File: src/rtl/spi_cfg_regfile_if.sv
// rtl/spi_cfg_regfile_if.sv - captured SPI word bus between capture port and config register file
interface spi_cfg_regfile_if;
  logic [15:0] word_in;
  logic        word_valid;

  modport master (output word_in, output word_valid);
  modport slave  (input  word_in, input  word_valid);
endinterface

File: src/rtl/spi_cfg_regfile.sv
// rtl/spi_cfg_regfile.sv - shadow/active filter config registers with keyed, tick-aligned atomic commit
module spi_cfg_regfile #(
  parameter logic [11:0] COMMIT_KEY = 12'hA5C,
  parameter logic [7:0]  RST_DECIM  = 8'd64,
  parameter logic [11:0] RST_GAIN   = 12'h400
) (
  input  logic                    clk,
  input  logic                    rst_n,
  spi_cfg_regfile_if.slave        spi,
  input  logic                    sample_tick,
  output logic [7:0]              cfg_decim,
  output logic [11:0]             cfg_pitch,
  output logic [11:0]             cfg_gain,
  output logic                    cfg_mute,
  output logic                    cfg_bypass,
  output logic                    cfg_update,
  output logic                    commit_pending,
  output logic                    err_sticky
);

  typedef enum logic {
    IDLE    = 1'b0,
    PENDING = 1'b1
  } state_t;

  state_t      state, state_next;
  logic        apply;

  logic [7:0]  sh_decim;
  logic [11:0] sh_pitch;
  logic [11:0] sh_gain;
  logic        sh_mute;
  logic        sh_bypass;

  logic [3:0]  addr;
  logic [11:0] data;
  logic        commit_word;
  logic        err_set;
  logic        err_clr;

  assign addr = spi.word_in[15:12];
  assign data = spi.word_in[11:0];

  always_comb begin
    commit_word = 1'b0;
    err_set     = 1'b0;
    err_clr     = 1'b0;
    if (spi.word_valid) begin
      case (addr)
        4'h0, 4'h1, 4'h2, 4'h3: ;
        4'hE: err_clr = 1'b1;
        4'hF: begin
          if (data == COMMIT_KEY) commit_word = 1'b1;
          else                    err_set     = 1'b1;
        end
        default: err_set = 1'b1;
      endcase
    end
  end

  always_comb begin
    state_next = state;
    apply      = 1'b0;
    case (state)
      IDLE: begin
        // A tick coinciding with the commit word is too early; apply waits for the next one.
        if (commit_word) state_next = PENDING;
      end
      PENDING: begin
        if (sample_tick) begin
          apply      = 1'b1;
          state_next = IDLE;
        end
      end
      default: state_next = IDLE;
    endcase
  end

  always_ff @(posedge clk or negedge rst_n) begin
    if (!rst_n) begin
      state <= IDLE;
    end else begin
      state <= state_next;
    end
  end

  assign commit_pending = (state == PENDING);

  always_ff @(posedge clk or negedge rst_n) begin
    if (!rst_n) begin
      sh_decim  <= RST_DECIM;
      sh_pitch  <= '0;
      sh_gain   <= RST_GAIN;
      sh_mute   <= 1'b0;
      sh_bypass <= 1'b0;
    end else if (spi.word_valid) begin
      case (addr)
        4'h0: sh_decim <= data[7:0];
        4'h1: sh_pitch <= data;
        4'h2: sh_gain  <= data;
        4'h3: begin
          sh_mute   <= data[0];
          sh_bypass <= data[1];
        end
        default: ;
      endcase
    end
  end

  // Active copy samples shadow before any same-edge shadow write lands.
  always_ff @(posedge clk or negedge rst_n) begin
    if (!rst_n) begin
      cfg_decim  <= RST_DECIM;
      cfg_pitch  <= '0;
      cfg_gain   <= RST_GAIN;
      cfg_mute   <= 1'b0;
      cfg_bypass <= 1'b0;
      cfg_update <= 1'b0;
    end else begin
      cfg_update <= apply;
      if (apply) begin
        cfg_decim  <= sh_decim;
        cfg_pitch  <= sh_pitch;
        cfg_gain   <= sh_gain;
        cfg_mute   <= sh_mute;
        cfg_bypass <= sh_bypass;
      end
    end
  end

  always_ff @(posedge clk or negedge rst_n) begin
    if (!rst_n) begin
      err_sticky <= 1'b0;
    end else if (err_clr) begin
      err_sticky <= 1'b0;
    end else if (err_set) begin
      err_sticky <= 1'b1;
    end
  end

endmodule

File: src/flat_wrapper.sv
// flat-port wrapper written by rule: the top's interface ports become plain ports
module spi_cfg_regfile_flat 
#(
  parameter logic [11:0] COMMIT_KEY = 12'hA5C,
  parameter logic [7:0]  RST_DECIM  = 8'd64,
  parameter logic [11:0] RST_GAIN   = 12'h400
)
  (clk, rst_n, sample_tick, cfg_decim, cfg_pitch, cfg_gain, cfg_mute, cfg_bypass, cfg_update, commit_pending, err_sticky, spi_word_in, spi_word_valid);
  spi_cfg_regfile_if spi_i ();
  input  logic clk;
  input  logic rst_n;
  input  logic sample_tick;
  output logic [7:0] cfg_decim;
  output logic [11:0] cfg_pitch;
  output logic [11:0] cfg_gain;
  output logic cfg_mute;
  output logic cfg_bypass;
  output logic cfg_update;
  output logic commit_pending;
  output logic err_sticky;
  input wire logic [$bits(spi_i.word_in)-1:0] spi_word_in;
  input wire logic [$bits(spi_i.word_valid)-1:0] spi_word_valid;
  assign spi_i.word_in = spi_word_in;
  assign spi_i.word_valid = spi_word_valid;
  spi_cfg_regfile #(.COMMIT_KEY(COMMIT_KEY), .RST_DECIM(RST_DECIM), .RST_GAIN(RST_GAIN)) u_core (.clk(clk), .rst_n(rst_n), .spi(spi_i), .sample_tick(sample_tick), .cfg_decim(cfg_decim), .cfg_pitch(cfg_pitch), .cfg_gain(cfg_gain), .cfg_mute(cfg_mute), .cfg_bypass(cfg_bypass), .cfg_update(cfg_update), .commit_pending(commit_pending), .err_sticky(err_sticky));
endmodule
File: config.mk
export PLATFORM = asap7
export DESIGN_NAME = spi_cfg_regfile_flat
export DESIGN_NICKNAME = d
export VERILOG_FILES = /design/src/rtl/spi_cfg_regfile_if.sv /design/src/rtl/spi_cfg_regfile.sv /design/src/flat_wrapper.sv
export SDC_FILE = /design/constraint.sdc
export NUM_CORES = 1
export LEC_CHECK = 0
export BUFFER_PORTS_ARGS = -buffer_cell BUFx2_ASAP7_75t_R
export CORE_AREA = 1 1 10.2 10.4
export CORNER = WC
export CTS_BUF_LIST = BUFx4_ASAP7_75t_R BUFx8_ASAP7_75t_R BUFx16f_ASAP7_75t_R
export CTS_CLUSTER_DIAMETER = 40
export CTS_CLUSTER_SIZE = 16
export DETAILED_ROUTE_END_ITERATION = 8
export DIE_AREA = 0 0 11.2 11.4
export GPL_TIMING_DRIVEN = 1
export PLACE_DENSITY_LB_ADDON = 0.08
export SETUP_SLACK_MARGIN = 30.0
export SLEW_MARGIN = 5
export SYNTH_ARGS = -nofsm -noshare
export SYNTH_HDL_FRONTEND = slang
export SYNTH_SLANG_ARGS = --single-unit
File: constraint.sdc
# times in ps, capacitances in fF
create_clock -name clk -period 390 [get_ports clk]
set_input_delay 58.5 -clock clk [delete_from_list [all_inputs] [get_ports clk]]
set_output_delay 58.5 -clock clk [all_outputs]
set_load 2 [all_outputs]
==> reports/summary.md <==
Counting tap cells, the placed design contains a total of 475 instances. Wires add up to 780 um. The run gives 565 nW as the leakage power total. For the max-slew headroom at the worst pin, the log shows 38.6%. A synthesized cell averages 0.159 um2. The worst path uses 86.1% of the clock period.

The clock transition time at the flip-flop clock pins of the worst setup and hold paths was 39 ps. The run gives 15.6% as the share of total power in combinational logic. After synthesis, flip-flops and latches occupy 59.2% of the total area. Slowest cell on the critical path: DFFASRHQNx1. The data required time of the worst path came out at 451 ps. Setup repair after global routing left no endpoint under its margin. The count of cells in the finished layout, fillers not included, comes to 498.

The run gives 3 as the first-pass iteration count of the detailed router. The number of setup buffers added after CTS was 0. After detailed routing, the average wire length per cell comes to 1.57 um.

The standard cell core area was 83.8 um2. The floorplan die width works out to 11.2 um. Along the worst path, the maximum fanout reaches 23. Number of hold violations in the final report: 0.

By startpoint and endpoint, the worst setup path is classified as reg -> reg. The via density per instance is 5.84, and the count of input and output buffers is 56. The run gives 53.9 um2 as the total cell area at the placement stage. The path class of the tightest hold or removal check is in -> reg. The number of top-level pins is 57. The flow ran to the end, and the final reports show no timing, DRC or antenna violations. Once detail routing completed, the nets flagged for antenna violations numbered 0.

For the number of filler cells placed in the layout, the log shows 480. The worst path needs 336 ps of the cycle, external delays included. The wire length of the first global-routing pass was 1280 um; the buffer levels on the longest clock path was 2. In this run the power density over the cells is 5620 nW/um2. In this design, the stage delay of the slowest critical-path cell is 104 ps. The first routing iteration left 55 violations. The root buffer cell chosen for the clock tree is BUFx4.

The tools report the power spent charging and discharging nets as 0.102 mW. Entering global routing, the biggest net connects 40 pins. The repair_antennas step left the layout with diodes totalling 0.

The run gives 0 as the total count of max-transition violations in the final report. Routability-driven placement finished with a final weighted congestion of 0.542. The CTS buffer count was 9; the actual transition at the worst max-transition pin was 196 ps. Once detailed placement completed, the half-perimeter wirelength came to 553 um. The logs give 2,910 for the routed via count and 0 for the total global routing overflow.

Counting flops and latches in the post-synthesis netlist gives 71. Walking the worst path, the cells encountered are INVx2 -> AND2x4 -> BUFx6f -> OA21x2. The final layout contains 445 nets. In this run, the clock network consumes 32.7% of the power.

The CTS H-tree depth is 3. Cell internal power was estimated by the tool at 0.213 mW. The number of gates resized after CTS was 0.

VDD sags by at most 2090 uV. After technology mapping, the gate count stands at 286. The maximum frequency from static timing analysis was 2980 MHz. The later pin in the worst-skew pair is clocked with a latency of 91 ps. The count of yosys warnings during synthesis was 1. The worst setup path is captured at a flip-flop. Cells with a size suffix above 1 make up 35.6% of the layout. The tools report the number of setup violations in the final report as 0. The initial standard-cell utilization of the core is 54.3%. In the routed design, unresolved DRC markers number 0. For the accumulated negative setup slack, the log shows 0 ps. The kind of start point of the critical path is a flip-flop. TritonCTS built the clock tree. Number of global-route vias before repair: 2,744. Cells fill 66.9% of the core in the end.

Clock skew on the completed layout was measured at 6.65 ps. The logs give 128 um2 for the overall die area and 21 for the count of cell types in the netlist. The height of the chip was 11.4 um. All-layer global routing usage: 7.85%.

The logs give 1 for the number of buffers added to fix hold violations after cts and 45.5 um2 for the area of the mapped netlist. The finished cells cover 56.1 um2. Compared with the post-synthesis result, the final layout area differs by 23.3%. The switching power as a share of total power was 32.3%. Max-cap violations in this run came to 0. Clock tree synthesis found a total of 71 sinks. STA puts the critical path data arrival time at 397 ps. The placement row count is 34. In this run, flip-flops and latches consume 51.7% of the power.
## per-stage QoR
step	setup slack, ps	hold slack [ps]	power (mW)
after floorplan	76.8	15.7	0.202
after global placement	59.6	85.3	0.214
after detailed placement	51.6	87.4	0.214
after CTS	57.4	1.46	0.314
after global routing	44.0	0.0403	0.325
final	54.4	4.09	0.315
## per-layer routing
layer	up-vias	wire length [um]	track usage (%)
M6	0	0	0
M4	39	95	3.68
M1	1102	-	-
M7	-	0	0
M5	0	30	2.68
M2	1575	303	19.2
M3	194	351	13.7
## critical path: cells and delay by family (launching register included)
family	cells	cell delay [ps]
simple gates	1	65
compound gates	1	42
flops	1	104
buf+inv	2	86
## Yosys cell counts
library cell / count / area (um2)
NOR2x1: 11 / 0.962
AO21x2: 1 / 0.102
AND5x1: 3 / 0.350
AND2x4: 1 / 0.146
DFFASRHQNx1: 71 / 26.9
OR5x1: 2 / 0.233
OA21x2: 58 / 5.92
AOI21x1: 1 / 0.117
OR2x2: 1 / 0.0875
INVx1: 45 / 1.97
AO21x1: 10 / 0.875
TIEHIx1: 1 / 0.0437
BUFx4f: 2 / 0.233
AND4x1: 5 / 0.510
BUFx2: 5 / 0.365
BUFx6f: 3 / 0.437
INVx2: 2 / 0.117
NAND2x1: 58 / 5.07
BUFx12f: 2 / 0.525
BUFx3: 3 / 0.262
AO31x2: 1 / 0.233
## state kept, by name, indices dropped and copies added (netlist names)
name and flops:
u_core.sh_gain 12, u_core.cfg_gain 12, u_core.sh_pitch 12, u_core.err_sticky 1, u_core.cfg_pitch 12, u_core.sh_decim 8, u_core.cfg_mute 1, u_core.cfg_decim 8
u_core.sh_bypass 1, u_core.sh_mute 1, u_core.cfg_update 1, u_core.commit_pending 1, u_core.cfg_bypass 1
## final cells by class
cell class / instances / area (um2) / area share, %
clock buffer: 9 / 0.919 / 1.64
clock inverter: 7 / 0.773 / 1.38
inverter: 47 / 2.08 / 3.72
multi-input combinational: 152 / 14.6 / 26.1
sequential: 71 / 26.9 / 48.0
tap: 68 / 1.98 / 3.54
tie: 71 / 3.11 / 5.54
timing repair buffer: 73 / 5.67 / 10.1
## final timing paths
kind / start / to / slack [ps] / depth (start not counted)
worst max-delay path: u_core.commit_pending / u_core.cfg_gain[10] / 54 / 4
worst min-delay path: spi_word_in[5] / u_core.sh_decim[5] / 4 / 2
worst max register to register: u_core.commit_pending / u_core.cfg_gain[10] / 54 / 4
worst min register to register: u_core.err_sticky / u_core.err_sticky / 86 / 1
max in group asynchronous: rst_n / u_core.cfg_pitch[5] / 251 / 3
min in group asynchronous: rst_n / u_core.sh_gain[11] / 13 / 2
## kinds of logic after synthesis
family          count (synthesis)  synth area share (%)
simple gates                   81                  16.2
compound gates                 71                  15.9
flops                          71                  59.2
buf+inv                        62                  8.59
other cells                     1                0.0962
## power groups by stage
stage | clock [mW] | sequential (mW) | combinational [mW]
CTS | 0.103 | 0.163 | 0.0483
floorplan | 0 | 0.164 | 0.0378
detailed placement | 0 | 0.166 | 0.0481
finish | 0.103 | 0.163 | 0.0492
global route | 0.109 | 0.164 | 0.0522
global placement | 0 | 0.167 | 0.0471
## cells in the final DEF (no fill, tap or decap), drive strengths merged
master / count
NOR2: 11
NAND2: 58
OR2: 1
AOI21: 1
CKINVDC: 1
AND5: 3
OA21: 58
AO21: 11
TIEHI: 71
OR5: 2
DFFASRHQN: 71
AND2: 1
AO31: 1
BUF: 82
AND4: 5
INV: 53
(Power assumes the default switching activity.)
